`src/rtl/apb_regfile_pkg.sv`:
```
// -----------------------------------------------------------------------------
// apb_regfile_pkg
// Shared types and constants for the APB register file.
//   apb_state_e     : two-state transfer FSM encoding (IDLE / ACCESS)
//   MAX_WAIT_STATES : largest supported number of PREADY-low ACCESS cycles
//   WAIT_CNT_W      : width of the ACCESS-phase wait counter
// Configuration macro used elsewhere in the block: APB_REGFILE_PSTRB_EN
// -----------------------------------------------------------------------------
package apb_regfile_pkg;

    typedef enum logic {
        IDLE   = 1'b0,
        ACCESS = 1'b1
    } apb_state_e;

    localparam int MAX_WAIT_STATES = 15;
    localparam int WAIT_CNT_W      = $clog2(MAX_WAIT_STATES + 1);

endpackage : apb_regfile_pkg

```
`src/rtl/apb_regfile_if.sv`:
```
// -----------------------------------------------------------------------------
// apb_regfile_if
// APB bus bundle between a requester and the register file.
//   PSEL, PENABLE, PWRITE, PADDR, PWDATA : requester -> register file
//   PSTRB                                : byte-lane enables, only when
//                                          APB_REGFILE_PSTRB_EN is defined
//   PRDATA, PREADY, PSLVERR              : register file -> requester
// Modports: master (requester side), slave (register file side).
// -----------------------------------------------------------------------------
interface apb_regfile_if #(
    parameter int DWIDTH = 32,
    parameter int AWIDTH = 8
);

    logic              PSEL;
    logic              PENABLE;
    logic              PWRITE;
    logic [AWIDTH-1:0] PADDR;
    logic [DWIDTH-1:0] PWDATA;
`ifdef APB_REGFILE_PSTRB_EN
    logic [DWIDTH/8-1:0] PSTRB;
`endif
    logic [DWIDTH-1:0] PRDATA;
    logic              PREADY;
    logic              PSLVERR;

    modport master (
`ifdef APB_REGFILE_PSTRB_EN
        output PSTRB,
`endif
        output PSEL,
        output PENABLE,
        output PWRITE,
        output PADDR,
        output PWDATA,
        input  PRDATA,
        input  PREADY,
        input  PSLVERR
    );

    modport slave (
`ifdef APB_REGFILE_PSTRB_EN
        input  PSTRB,
`endif
        input  PSEL,
        input  PENABLE,
        input  PWRITE,
        input  PADDR,
        input  PWDATA,
        output PRDATA,
        output PREADY,
        output PSLVERR
    );

endinterface : apb_regfile_if

```
`src/rtl/apb_reg_cell.sv`:
```
// -----------------------------------------------------------------------------
// apb_reg_cell
// One DWIDTH-bit read/write register with byte-lane write enables.
//   PCLK, PRESETn : clock, asynchronous active-low reset
//   we            : write commit for this register (one cycle)
//   byte_en       : per-byte lane enables for the commit
//   wdata         : write data
//   q             : current register contents
//   wr_pulse      : high for the single cycle after a commit that touched
//                   at least one byte lane
// -----------------------------------------------------------------------------
module apb_reg_cell #(
    parameter int DWIDTH = 32
) (
    input  logic                PCLK,
    input  logic                PRESETn,
    input  logic                we,
    input  logic [DWIDTH/8-1:0] byte_en,
    input  logic [DWIDTH-1:0]   wdata,
    output logic [DWIDTH-1:0]   q,
    output logic                wr_pulse
);

    always_ff @(posedge PCLK or negedge PRESETn) begin
        if (!PRESETn) begin
            q        <= '0;
            wr_pulse <= 1'b0;
        end else begin
            // A commit with no lanes enabled is not a write at all.
            wr_pulse <= we && (|byte_en);
            if (we) begin
                for (int b = 0; b < DWIDTH/8; b++) begin
                    if (byte_en[b]) begin
                        q[b*8 +: 8] <= wdata[b*8 +: 8];
                    end
                end
            end
        end
    end

endmodule : apb_reg_cell

```
`src/rtl/apb_regfile.sv`:
```
// -----------------------------------------------------------------------------
// apb_regfile
// APB slave exposing NREGS read/write registers with optional wait states.
//   PCLK, PRESETn : clock, asynchronous active-low reset
//   apb           : APB slave bus (apb_regfile_if.slave)
//   regs_out      : all registers, register i at [i*DWIDTH +: DWIDTH]
//   wr_pulse      : per-register one-cycle flag after a committed write
// Parameters: DWIDTH (multiple of 8), NREGS (>= 1), AWIDTH, WAIT_STATES (0..15)
// Optional feature: define APB_REGFILE_PSTRB_EN to honour PSTRB byte lanes;
// without it every write replaces the full register.
// -----------------------------------------------------------------------------
module apb_regfile
    import apb_regfile_pkg::*;
#(
    parameter int DWIDTH      = 32,
    parameter int NREGS       = 8,
    parameter int AWIDTH      = 8,
    parameter int WAIT_STATES = 0
) (
    input  logic                    PCLK,
    input  logic                    PRESETn,
    apb_regfile_if.slave            apb,
    output logic [NREGS*DWIDTH-1:0] regs_out,
    output logic [NREGS-1:0]        wr_pulse
);

    localparam int STRB_W    = DWIDTH / 8;
    localparam int IDX_SHIFT = $clog2(STRB_W);

    localparam logic [WAIT_CNT_W-1:0] WAIT_TGT = WAIT_CNT_W'(WAIT_STATES);
    // One extra bit so NREGS == 2**AWIDTH still compares correctly.
    localparam logic [AWIDTH:0]       NREGS_L  = (AWIDTH + 1)'(NREGS);

    apb_state_e            state;
    apb_state_e            state_nx;
    logic [WAIT_CNT_W-1:0] wait_cnt;
    logic [WAIT_CNT_W-1:0] wait_cnt_nx;

    logic [AWIDTH-1:0]     idx;
    logic                  idx_valid;
    logic                  ready;
    logic                  complete;
    logic [STRB_W-1:0]     strb;
    logic [NREGS-1:0]      we_vec;
    logic [DWIDTH-1:0]     rd_word;

    // Word index from the byte address; sub-word offset bits are dropped.
    assign idx       = apb.PADDR >> IDX_SHIFT;
    assign idx_valid = ({1'b0, idx} < NREGS_L);

    assign ready    = (state == ACCESS) && (wait_cnt == WAIT_TGT);
    assign complete = ready && apb.PSEL && apb.PENABLE;

`ifdef APB_REGFILE_PSTRB_EN
    assign strb = apb.PSTRB;
`else
    assign strb = '1;
`endif

    always_ff @(posedge PCLK or negedge PRESETn) begin
        if (!PRESETn) begin
            state    <= IDLE;
            wait_cnt <= '0;
        end else begin
            state    <= state_nx;
            wait_cnt <= wait_cnt_nx;
        end
    end

    // A dropped PSEL in ACCESS abandons the transfer without committing.
    // PSEL held with PENABLE low in ACCESS is a bus error by the requester;
    // the slave simply keeps waiting.
    always_comb begin
        state_nx    = state;
        wait_cnt_nx = wait_cnt;
        case (state)
            IDLE: begin
                wait_cnt_nx = '0;
                if (apb.PSEL && !apb.PENABLE) begin
                    state_nx = ACCESS;
                end
            end
            ACCESS: begin
                if (!apb.PSEL || complete) begin
                    state_nx    = IDLE;
                    wait_cnt_nx = '0;
                end else if (wait_cnt != WAIT_TGT) begin
                    wait_cnt_nx = wait_cnt + 1'b1;
                end
            end
            default: begin
                state_nx    = IDLE;
                wait_cnt_nx = '0;
            end
        endcase
    end

    always_comb begin
        we_vec = '0;
        for (int i = 0; i < NREGS; i++) begin
            if (complete && apb.PWRITE && idx_valid && (idx == AWIDTH'(i))) begin
                we_vec[i] = 1'b1;
            end
        end
    end

    always_comb begin
        rd_word = '0;
        for (int i = 0; i < NREGS; i++) begin
            if (idx == AWIDTH'(i)) begin
                rd_word = regs_out[i*DWIDTH +: DWIDTH];
            end
        end
    end

    assign apb.PREADY  = ready;
    assign apb.PSLVERR = ready && !idx_valid;
    assign apb.PRDATA  = (ready && !apb.PWRITE && idx_valid) ? rd_word : '0;

    for (genvar i = 0; i < NREGS; i++) begin : g_cell
        apb_reg_cell #(
            .DWIDTH(DWIDTH)
        ) u_cell (
            .PCLK     (PCLK),
            .PRESETn  (PRESETn),
            .we       (we_vec[i]),
            .byte_en  (strb),
            .wdata    (apb.PWDATA),
            .q        (regs_out[i*DWIDTH +: DWIDTH]),
            .wr_pulse (wr_pulse[i])
        );
    end

endmodule : apb_regfile
```
`src/flat_wrapper.sv`:
```
// flat-port wrapper written by rule: the top's interface ports become plain ports
module apb_regfile_flat import apb_regfile_pkg::*;
#(
    parameter int DWIDTH      = 32,
    parameter int NREGS       = 8,
    parameter int AWIDTH      = 8,
    parameter int WAIT_STATES = 0
)
  (PCLK, PRESETn, regs_out, wr_pulse, apb_PSEL, apb_PENABLE, apb_PWRITE, apb_PADDR, apb_PWDATA, apb_PRDATA, apb_PREADY, apb_PSLVERR);
  apb_regfile_if #(.DWIDTH(DWIDTH), .AWIDTH(AWIDTH)) apb_i ();
  input  logic PCLK;
  input  logic PRESETn;
  output logic [NREGS*DWIDTH-1:0] regs_out;
  output logic [NREGS-1:0] wr_pulse;
  input wire logic [$bits(apb_i.PSEL)-1:0] apb_PSEL;
  input wire logic [$bits(apb_i.PENABLE)-1:0] apb_PENABLE;
  input wire logic [$bits(apb_i.PWRITE)-1:0] apb_PWRITE;
  input wire logic [$bits(apb_i.PADDR)-1:0] apb_PADDR;
  input wire logic [$bits(apb_i.PWDATA)-1:0] apb_PWDATA;
  output wire logic [$bits(apb_i.PRDATA)-1:0] apb_PRDATA;
  output wire logic [$bits(apb_i.PREADY)-1:0] apb_PREADY;
  output wire logic [$bits(apb_i.PSLVERR)-1:0] apb_PSLVERR;
  assign apb_i.PSEL = apb_PSEL;
  assign apb_i.PENABLE = apb_PENABLE;
  assign apb_i.PWRITE = apb_PWRITE;
  assign apb_i.PADDR = apb_PADDR;
  assign apb_i.PWDATA = apb_PWDATA;
  assign apb_PRDATA = apb_i.PRDATA;
  assign apb_PREADY = apb_i.PREADY;
  assign apb_PSLVERR = apb_i.PSLVERR;
  apb_regfile #(.DWIDTH(DWIDTH), .NREGS(NREGS), .AWIDTH(AWIDTH), .WAIT_STATES(WAIT_STATES)) u_core (.PCLK(PCLK), .PRESETn(PRESETn), .apb(apb_i), .regs_out(regs_out), .wr_pulse(wr_pulse));
endmodule
```
`config.mk`:
```
export PLATFORM = asap7
export DESIGN_NAME = apb_regfile_flat
export DESIGN_NICKNAME = d
export VERILOG_FILES = /design/src/rtl/apb_regfile_pkg.sv /design/src/rtl/apb_regfile_if.sv /design/src/rtl/apb_reg_cell.sv /design/src/rtl/apb_regfile.sv /design/src/flat_wrapper.sv
export SDC_FILE = /design/constraint.sdc
export NUM_CORES = 1
export LEC_CHECK = 0
export BUFFER_PORTS_ARGS = -buffer_cell BUFx2_ASAP7_75t_R
export CORE_MARGIN = 1
export CORE_UTILIZATION = 54
export CORNER = TC
export CTS_BUF_LIST = BUFx8_ASAP7_75t_R
export DETAILED_ROUTE_END_ITERATION = 6
export PLACE_DENSITY = 0.79
export SYNTH_ARGS = -nofsm -noshare
export SYNTH_HDL_FRONTEND = slang
export SYNTH_SLANG_ARGS = --single-unit
```
`constraint.sdc`:
```
# times in ps, capacitances in fF
create_clock -name PCLK -period 940 [get_ports PCLK]
set_input_delay 188 -clock PCLK [delete_from_list [all_inputs] [get_ports PCLK]]
set_output_delay 188 -clock PCLK [all_outputs]
set_load 5 [all_outputs]
```
# Word level (Yosys, flattened, before mapping)
# Cells that the tools add are included.
totals:
  register_bits: 269
  in_bits: 45
  out_inout_bits: 298
  wordCells: 77
op_classes:
  addsub: 1
  order_cmp: 1
  n_eq_ne: 8
  muxes: 23
  n_bitwise: 1
  n_reduce_logical: 25
op_table:
  columns: ["cell", "count"]
  rows:
  - ["32-bit 2-to-1 mux", 9]
  - ["6-bit by 3-bit equality test with 1-bit output, second input constant", 4]
  - ["1-bit logical AND", 17]
  - ["6-bit by 2-bit equality test with 1-bit output, second input constant", 2]
  - ["1-bit 2-to-1 mux", 10]
  - ["8-bit zero test", 1]
  - ["4-bit 2-to-1 mux", 2]
  - ["4-bit case mux with 2 select lines", 1]
  - ["6-bit by 1-bit equality test with 1-bit output, second input constant", 1]
  - ["6-bit by 4-bit less-than comparator with 1-bit output, second input constant", 1]
  - ["4-bit by 1-bit adder with 4-bit output, second input constant", 1]
  - ["1-bit zero test", 4]
  - ["4-bit zero test", 1]
  - ["4-bit nonzero test", 1]
  - ["3-bit != test, second input constant", 1]
  - ["1-bit case mux with 2 select lines", 1]
  - ["1-bit logical OR", 1]
  - ["1-bit NOT", 1]

# Depth between registers and ports, before layout
# Gate-level depths: netlist (run 1).
logic_depth:
  depth_word: 10
  depth_mapped: 8
  mapped_depth_nobuf: 5

# Hierarchy
# A second synthesis (run 1) with hierarchy kept.
unflattened:
  hier_cells: 1533
  hier_area_um2: 220.785
by_module_without_submodules:
  columns: ["module", "n_inst", "cells_each", "area_per_inst_um2", "seq_area_each_um2"]
  rows:
  - ["apb_reg_cell", 8, 145, 22.147, 12.510]
  - ["apb_regfile", 1, 373, 43.609, 1.895]

# Worst setup path after synthesis (run 1)
# OpenSTA, ideal clock, no wires.
synth_timing:
  path_type: "input to output"
  startpoint: "input apb_PADDR[6]"
  endpoint: "output apb_PRDATA[10]"
  arrival_time_ps: 408.9
  required_ps: 752.0
  slack_ps: 343.1
  path_stages: 7
  path_buffers: 3
  cell_sequence: "BUFx3 > OR2x2 > OR5x1 > BUFx6f > BUFx4f > OAI22x1 > OA31x2"
synth_between:
  elab_chain_len: 10
  word_cells_on_any_way: 19
  cone_classes: "1 x order compare; 7 x eq/ne; 9 x mux; 2 x reduce/logical"
synth_rtl:
  columns: ["item", "line", "source"]
  rows:
  - ["from (decl)", "flat_wrapper.sv:18", "input wire logic [$bits(apb_i.PADDR)-1:0] apb_PADDR;"]
  - ["8-bit zero test", "apb_regfile.sv:110", "if (idx == AWIDTH'(i)) begin"]
  - ["32-bit 2-to-1 mux (8 in a row)", "apb_regfile.sv:110", null]
  - ["32-bit 2-to-1 mux (*)", "apb_regfile.sv:118", "assign apb.PRDATA = (ready && !apb.PWRITE && idx_valid) ? rd_word : '0;"]
  - ["to (decl)", "flat_wrapper.sv:20", "output wire logic [$bits(apb_i.PRDATA)-1:0] apb_PRDATA;"]
# Every way passes the cells marked *; elsewhere a longest branch is shown, timed or not.

# Worst setup path in the final report (run 1)
layout_timing:
  startpoint: "input apb_PADDR[4]"
  endpoint: "output apb_PRDATA[16]"
# Same word-level chain as after synthesis.

==> results of run 1 <==
## Yosys cell counts, drive strengths merged
master     count
AND2           2
AND3           4
AND4          65
AND5          33
AO22           1
AOI21         32
BUF          179
DFFASRHQN    269
INV          273
NAND2          2
NOR2           3
NOR3           9
OA21         256
OA31          32
OAI21          1
OAI22         64
OR2            2
OR3            4
OR4          294
OR5            3
TIEHI          1
XNOR2          1
XOR2           1
## metal layers
layer / wire length [um] / up-vias / share of wire, %
M2: 2080 / 10200 / 32
M5: 227 / 0 / 3.5
M3: 3040 / 2158 / 46
M7: 0 / - / 0
M1: - / 6217 / -
M4: 1190 / 279 / 18
M6: 0 / 0 / 0
## critical path, delay by kind of cell
kind / cells / cell delay, ps
AOI/OAI and AO/OA: 1 / 27
buffers and inverters: 3 / 164
and+or+nand+nor: 3 / 206
## worst paths after layout
kind	from	endpoint	slack, ps	cells after the start
worst max register to register	u_core.wait_cnt[1]	u_core.g_cell[4].u_cell.q[16]	353	6
worst min register to register	u_core.state	u_core.wait_cnt[1]	73	2
max in group asynchronous	PRESETn	u_core.g_cell[7].u_cell.q[7]	677	2
worst max-delay path	apb_PADDR[4]	apb_PRDATA[16]	111	7
worst min-delay path	u_core.state	u_core.wait_cnt[1]	73	2
min in group asynchronous	PRESETn	u_core.g_cell[4].u_cell.q[24]	109	1
## area by class of cell
cell class	instances	share of cell area [%]
clock buffer	43	2.92
timing repair buffer	374	11.1
multi-input combinational	809	35.2
sequential	269	39.6
tie	269	4.57
tap	148	1.68
inverter	273	4.65
clock inverter	16	0.312
## report_power, final
part | leakage, nW | internal [mW] | switching (mW)
clock network | 10.9 | 0.158 | 0.128
logic | 164 | 0.0101 | 0.0510
registers | 37.7 | 0.187 | 0.00141
total | 212 | 0.355 | 0.180
## metrics by stage
stage	area [um^2]	util, %	worst slack [ps]	cells	hold slack, ps
2_1_floorplan	231	-	343	1799	68.9
3_3_place_gp	249	61.9	149	2141	72.2
3_5_place_dp	249	61.9	146	2141	73.2
4_1_cts	257	64.0	146	2200	72.7
5_1_grt	257	64.1	116	2201	75.1
6_report	257	64.1	111	2201	73.0
## flip-flops by register name, indices dropped and copies added (netlist names)
name and flops:
u_core.wait_cnt 4, u_core.g_cell.u_cell.q 256, u_core.state 1, u_core.g_cell.u_cell.wr_pulse 8
## kinds of logic (layout without fill, tap and decap cells)
| family | count (synthesis) | after routing | share of synthesized area, % |
|---|---|---|---|
| AO/OA/AOI/OAI | 386 | 386 | 21.2 |
| XOR/XNOR | 2 | 2 | 0.147 |
| buffers and inverters | 452 | 706 | 12.0 |
| AND/OR/NAND/NOR | 421 | 421 | 20.0 |
| flip-flops | 269 | 269 | 46.6 |
| other | 1 | 269 | 0.0200 |
==> impl_metrics.csv, run 1 <==
group,metric,value,unit
yosys,avgSynthCellArea,0.143,um^2
pwr,leakage,212,nW
detailed_routing,vias_per_cell,8.56,
clock_tree,cts_root_buffer,"BUFx8",
sta,slew_violations,0,
detailed_routing,dr_total_vias,18900,
place,post-dp-hpwl,4280,um
grt,grt_busiest_layer,"M2",
floorplan,fp.dieW,22.1,um
worst_setup_path,path_cells,"BUFx2 > NOR2x1 > BUFx3 > AND4x1 > OR4x1 > OA31x2 > BUFx2",
yosys,yosys.area.top_type_share,46.6,%
sta,setup_viol,0,
job,drv_cap,0,
detailed_routing,postRouteAntennaNets,0,
clock_tree,path_clk_slew,15,ps
worst_setup_path,crit_type,"in2out",
grt,grt_overflow,0,
finish,final_nets,2076,
place,gp_congestion,0.584,
finish,multi_input_area,90.5,um^2
clock_tree,cts_tree,"built",
yosys,syn_inst,1531,
floorplan,start_util,54.5,%
floorplan,dieHeight,22.1,um
worst_setup_path,slowest_stage,"NOR2x1",
worst_setup_path,worstPathRequired,752,ps
worst_hold_path,hold_class,"reg2reg",
place,port_buffers,340,
sta,max_freq,1210,MHz
sta,finalHoldViolations,0,
clock_tree,cts_sinks,269,
finish,area_growth,17.6,%
sta,relSlewSlack,12.1,%
yosys,synth-seq-cells,269,
pwr,cellPowerDensity,2080,nW/um^2
clock_tree,cts.path.max_buffers,3,
finish,diodes,0,
finish,layout_common_cells,"339 x BUFx2, 294 x OR4x1, 283 x INVx1",
floorplan,core-area,401,um^2
clock_tree,postCtsHoldBufs,0,
grt,grt_pass1_vias,16000,
grt,grt_pass1_wl,9510,um
clock_tree,ctsResizeCount,0,
finish,seq_area,102,um^2
sta,fin_setup_tns,0,ps
floorplan,num_io_pins,343,
finish,final_common_cell,"BUFx2",
sta,min_period_over_period,88.2,%
yosys,yosys_warnings,1,
detailed_routing,drt_wl_total,6540,um
finish,post_route_cells_drive_above_1_share,34.9,%
yosys,ys_types,27,
sta,rsz0062_at_grt,"false",
worst_setup_path,worst-path-max-fanout,36,
yosys,yosys.area.top_type,"DFFASRHQNx1",
finish,nFillCells,2113,
sta,timing.final.crit_period,829,ps
detailed_routing,drtIter0Drc,575,
grt,use_m4,6.26,%
grt,grt_util_m3,29.9,%
detailed_routing,avgRoutedWirePerCell,2.97,um
floorplan,dieArea,490,um^2
grt,grt_max_degree,142,
sta,worstMarginPinSlew,281,ps
detailed_routing,drc,0,
worst_setup_path,startpoint_type,"input port",
detailed_routing,dr.pass1.iters,4,
clock_tree,postCtsSetupBuffers,0,
pwr,power.total,535,uW
yosys,ys_seq_area_share,46.6,%
grt,use_m2,37.9,%
worst_setup_path,critical-path-max-stage-delay,122,ps
worst_setup_path,cp.arrival,641,ps
worst_setup_path,crit_top_cell,"BUFx2",
clock_tree,clock_latency,84,ps
yosys,synthTopCellsByArea,"DFFASRHQNx1 47%, OR4x1 14%, OA21x2 12%",
grt,grtUsageTotal,15.6,%
worst_setup_path,critPathCaptureType,"output pin",
pwr,ir_drop,959,uV
clock_tree,cts_made_buffers,35,
floorplan,rows,74,
yosys,synth_area,219,um^2
outcome,status,"completed",
clock_tree,cts-htree-levels,2,
sta,clock_skew,5.96,ps
(Power assumes the default switching activity.)
==> run 2: changes to the inputs <==
--- a/config.mk
+++ b/config.mk
@@ -6,12 +6,12 @@
 export NUM_CORES = 1
 export LEC_CHECK = 0
 export BUFFER_PORTS_ARGS = -buffer_cell BUFx2_ASAP7_75t_R
+export CAP_MARGIN = 15
 export CORE_MARGIN = 1
-export CORE_UTILIZATION = 54
+export CORE_UTILIZATION = 35
 export CORNER = TC
 export CTS_BUF_LIST = BUFx8_ASAP7_75t_R
 export DETAILED_ROUTE_END_ITERATION = 6
-export PLACE_DENSITY = 0.79
 export SYNTH_ARGS = -nofsm -noshare
 export SYNTH_HDL_FRONTEND = slang
 export SYNTH_SLANG_ARGS = --single-unit
==> impl_metrics.csv, run 2 (synthesis gave the netlist of run 1 again) <==
group,metric,value,unit
outcome,status,"finished, violations left",
outcome,violations,"slew limit",
grt,grt_overflow,0,
worst_setup_path,worst-path-max-fanout,40,
detailed_routing,dr_total_vias,19000,
clock_tree,cts.path.max_buffers,3,
sta,finalHoldViolations,0,
finish,top_register,"u_core.g_cell.u_cell.q",
sta,clock_skew,3.92,ps
detailed_routing,drt_wl_total,7280,um
floorplan,core-area,620,um^2
job,drv_cap,0,
pwr,cellPowerDensity,2070,nW/um^2
grt,grtUsageTotal,11.5,%
sta,rsz0062_at_grt,"false",
worst_setup_path,crit_top_cell,"BUFx2",
clock_tree,clock_latency,83,ps
floorplan,rows,92,
place,port_buffers,340,
clock_tree,path_clk_slew,15,ps
pwr,ir_drop,834,uV
finish,fin_util,41.8,%
sta,setup_viol,0,
finish,final_cells,2240,
sta,max_freq,1190,MHz
clock_tree,postCtsSetupBuffers,0,
detailed_routing,postRouteAntennaNets,0,
worst_setup_path,crit_type,"in2out",
place,gp_congestion,0.580,
sta,relSlewSlack,-10.7,%
finish,area_growth,18.3,%
detailed_routing,dr.pass1.iters,4,
detailed_routing,drc,0,
clock_tree,cts-htree-levels,2,
finish,largest_reg_flops,256,
clock_tree,ctsResizeCount,0,
finish,layout_common_cells,"339 x BUFx2, 294 x OR4x1, 281 x INVx1",
clock_tree,cts_tree,"built",
floorplan,dieHeight,27.0,um
sta,min_period_over_period,89.3,%
worst_setup_path,startpoint_type,"input port",
worst_setup_path,worstPathRequired,752,ps
sta,timing.final.crit_period,840,ps
worst_setup_path,path_cells,"BUFx2 > NOR2x1 > BUFx6f > AND4x1 > OR4x1 > OA31x2 > BUFx2",
detailed_routing,wl_m4,1070,um
detailed_routing,drtIter0Drc,391,
floorplan,dieArea,729,um^2
place,post-dp-hpwl,4800,um
detailed_routing,wl_m3,3270,um
finish,post_route_cells_drive_above_1_share,35.1,%
grt,grt_max_degree,143,
worst_setup_path,cp.arrival,652,ps
finish,diodes,0,
grt,use_m2,27.1,%
grt,grt_util_m3,21.3,%
sta,worstMarginPinSlew,354,ps
detailed_routing,avgRoutedWirePerCell,3.25,um
worst_hold_path,hold_class,"reg2reg",
clock_tree,postCtsHoldBufs,0,
detailed_routing,vias_per_cell,8.46,
grt,grt_busiest_layer,"M2",
sta,slew_violations,72,
clock_tree,cts_made_buffers,36,
floorplan,start_util,35.3,%
worst_setup_path,critical-path-max-stage-delay,122,ps
floorplan,fp.dieW,27.0,um
detailed_routing,drt-m2-wl,2600,um
floorplan,num_io_pins,343,
grt,use_m4,5.21,%
finish,final_common_cell,"BUFx2",
worst_setup_path,slowest_stage,"NOR2x1",
worst_setup_path,critPathCaptureType,"output pin",
finish,final_nets,2081,
grt,grt_pass1_vias,16300,
grt,grt_pass1_wl,10400,um
finish,reg.largest.list,"u_core.g_cell.u_cell.q x256, u_core.g_cell.u_cell.wr_pulse x8, u_core.wait_cnt x4",
clock_tree,cts_root_buffer,"BUFx8",
sta,fin_setup_tns,0,ps
place,dpl.cell_count,2181,
clock_tree,cts_sinks,269,
pwr,leakage,213,nW
[run 2: layer usage]
metal	vias to the layer above	part of all wire, %
M3	1846	45
M2	10500	36
M6	2	0.055
M4	331	15
M5	12	4.8
M1	6225	-
M7	-	0.014
[run 2: power by group]
part           internal [mW]  switching, mW
clock network          0.155          0.130
registers              0.187        0.00140
logic                 0.0107         0.0517
[run 2: final cells by class]
class / count / area, um^2
fillers: 3153 / 361
flip-flops and latches: 269 / 102
multi-input cells: 809 / 90.5
repair buffers: 378 / 29.0
inverters: 273 / 12.0
tie cells: 269 / 11.8
clock buffers: 42 / 7.35
well taps: 184 / 5.37
clock inverters: 16 / 0.831
[run 2: stage by stage]
stage	hold WS [ps]	instance area, um^2	power (mW)	setup slack [ps]
6_report	73.8	259	0.535	100
3_3_place_gp	72.9	250	0.253	151
2_1_floorplan	68.9	231	0.234	343
5_1_grt	76.0	259	0.551	109
4_1_cts	73.8	258	0.535	146
3_5_place_dp	73.7	250	0.254	146
[run 2: critical path: cells and delay by family]
family                 cells  cell delay (ps)
AND/OR/NAND/NOR            3              209
buffers and inverters      3              153
AO/OA/AOI/OAI              1               28
[run 2: final timing paths]
| path | startpoint | endpoint | slack [ps] | cells after the start |
|---|---|---|---|---|
| min in group asynchronous | PRESETn | u_core.g_cell[4].u_cell.q[26] | 113 | 1 |
| max reg2reg | u_core.wait_cnt[0] | u_core.g_cell[6].u_cell.q[0] | 398 | 6 |
| max | apb_PADDR[4] | apb_PRDATA[27] | 100 | 7 |
| min | u_core.state | u_core.wait_cnt[1] | 74 | 2 |
| max in group asynchronous | PRESETn | u_core.g_cell[3].u_cell.q[7] | 627 | 3 |
| min reg2reg | u_core.state | u_core.wait_cnt[1] | 74 | 2 |
==> run 3: changes to the inputs <==
--- a/config.mk
+++ b/config.mk
@@ -7,8 +7,8 @@
 export LEC_CHECK = 0
 export BUFFER_PORTS_ARGS = -buffer_cell BUFx2_ASAP7_75t_R
 export CAP_MARGIN = 15
-export CORE_MARGIN = 1
-export CORE_UTILIZATION = 35
+export CORE_MARGIN = 1.5
+export CORE_UTILIZATION = 40
 export CORNER = TC
 export CTS_BUF_LIST = BUFx8_ASAP7_75t_R
 export DETAILED_ROUTE_END_ITERATION = 6
==> constraint.sdc (replaced) <==
# times in ps, capacitances in fF
create_clock -name PCLK -period 1020 [get_ports PCLK]
set_input_delay 204 -clock PCLK [delete_from_list [all_inputs] [get_ports PCLK]]
set_output_delay 204 -clock PCLK [all_outputs]
set_load 5 [all_outputs]
==> impl_metrics.csv, run 3 (synthesis gave the netlist of run 1 again) <==
group,metric,value,unit
outcome,status,"finished, violations left",
outcome,violations,"slew limit",
detailed_routing,dr.pass1.iters,4,
detailed_routing,postRouteAntennaNets,0,
clock_tree,clock_latency,83,ps
worst_setup_path,critical-path-top-delay-family,"buffers and inverters",
detailed_routing,drc,0,
finish,area_growth,18.0,%
finish,diodes,0,
clock_tree,cts_root_buffer,"BUFx8",
floorplan,num_io_pins,343,
detailed_routing,avgRoutedWirePerCell,3.26,um
finish,fin_area,258,um^2
place,place_area,249,um^2
floorplan,dieArea,696,um^2
pwr,cellPowerDensity,1920,nW/um^2
finish,largest_reg_flops,256,
grt,grt_overflow,0,
pwr,leakage,213,nW
finish,multi_input_area,90.5,um^2
sta,setup_viol,0,
detailed_routing,drt_wl_total,7250,um
place,post-dp-hpwl,4780,um
clock_tree,ctsResizeCount,0,
worst_setup_path,critPathCaptureType,"output pin",
worst_setup_path,crit_buf_inv,5,
job,drv_cap,0,
detailed_routing,vias_per_cell,8.48,
finish,final_nets,2079,
pwr,ir_drop,634,uV
worst_setup_path,path_cells,"BUFx2 > INVx2 > BUFx3 > OR4x1 > BUFx3 > OAI22x1 > OA31x2 > BUFx2",
grt,grt_pass1_vias,15900,
finish,layout_common_cells,"339 x BUFx2, 294 x OR4x1, 281 x INVx1",
sta,worstMarginPinSlew,324,ps
worst_setup_path,cp.arrival,643,ps
finish,reg.largest.list,"u_core.g_cell.u_cell.q x256, u_core.g_cell.u_cell.wr_pulse x8, u_core.wait_cnt x4",
sta,relSlewSlack,-1.36,%
floorplan,dieHeight,26.4,um
place,gp_congestion,0.567,
worst_setup_path,startpoint_type,"input port",
finish,fin_util,47.7,%
sta,slew_violations,11,
finish,final_common_cell,"BUFx2",
grt,grt_max_degree,133,
clock_tree,cts_tree,"built",
detailed_routing,dr_total_vias,18900,
sta,finalHoldViolations,0,
clock_tree,path_clk_slew,15,ps
worst_setup_path,crit_type,"in2out",
floorplan,start_util,40.4,%
floorplan,core-area,542,um^2
worst_setup_path,critical-path-max-stage-delay,70,ps
finish,nFillCells,2892,
sta,hold_slack,71.2,ps
clock_tree,cts.path.max_buffers,3,
finish,seq_area,102,um^2
floorplan,fp.dieW,26.4,um
sta,fin_setup_tns,0,ps
detailed_routing,drtIter0Drc,415,
finish,post_route_cells_drive_above_1_share,35.0,%
finish,top_register,"u_core.g_cell.u_cell.q",
clock_tree,postCtsHoldBufs,0,
sta,max_freq,1180,MHz
sta,rsz0062_at_grt,"false",
clock_tree,cts-htree-levels,2,
grt,grtUsageTotal,12.0,%
grt,grt_pass1_wl,10400,um
worst_setup_path,worst-path-max-fanout,67,
worst_setup_path,slowest_stage,"BUFx2",
sta,timing.final.crit_period,847,ps
worst_hold_path,hold_class,"reg2reg",
worst_setup_path,worstPathRequired,816,ps
sta,clock_skew,4.89,ps
clock_tree,cts_sinks,269,
floorplan,rows,86,
sta,worst_slack,173,ps
clock_tree,cts_made_buffers,36,
place,place_ws,187,ps
sta,min_period_over_period,83.0,%
clock_tree,postCtsSetupBuffers,0,
place,port_buffers,340,
-- run 3: where the power goes --
part | internal (mW) | total (mW) | switching [mW] | leakage (nW)
clock network | 0.148 | 0.265 | 0.117 | 10.9
registers | 0.172 | 0.174 | 0.00129 | 37.7
logic | 0.00951 | 0.0573 | 0.0476 | 164
total | 0.330 | 0.496 | 0.166 | 213
-- run 3: through the flow --
step           power [mW]  cells
2_1_floorplan       0.216   1799
3_3_place_gp        0.233   2167
3_5_place_dp        0.233   2167
4_1_cts             0.496   2224
5_1_grt             0.512   2225
6_report            0.496   2225
-- run 3: final cells by class --
class,count,area share [%]
Clock buffer,44,2.98
Tap cell,172,1.94
Tie cell,269,4.56
Timing Repair Buffer,376,11.1
Clock inverter,13,0.243
Inverter,273,4.64
Multi-Input combinational cell,809,35.1
Sequential cell,269,39.5
-- run 3: final timing paths --
kind | slack (ps) | cells past startpoint | endpoint | start
setup / recovery | 173 | 8 | apb_PRDATA[12] | apb_PADDR[3]
hold / removal | 71 | 2 | u_core.wait_cnt[1] | u_core.state
setup reg to reg | 542 | 6 | u_core.g_cell[2].u_cell.q[13] | u_core.wait_cnt[0]
hold reg to reg | 71 | 2 | u_core.wait_cnt[1] | u_core.state
max in group asynchronous | 675 | 2 | u_core.g_cell[2].u_cell.q[7] | PRESETn
min in group asynchronous | 124 | 1 | u_core.g_cell[7].u_cell.wr_pulse | PRESETn
-- run 3: worst min-delay path, stage by stage, from the launching register on --
cell         delay, ps
DFFASRHQNx1         59
INVx1               12
AND3x1              16
-- run 3: per-layer routing --
metal	vias to the layer above	global-route usage, %	wire length [um]
M2	10600	28.8	2670
M6	2	0	0
M5	2	2.91	276
M1	6220	-	-
M7	-	0	0
M4	273	5.41	1080
M3	1731	22.1	3230
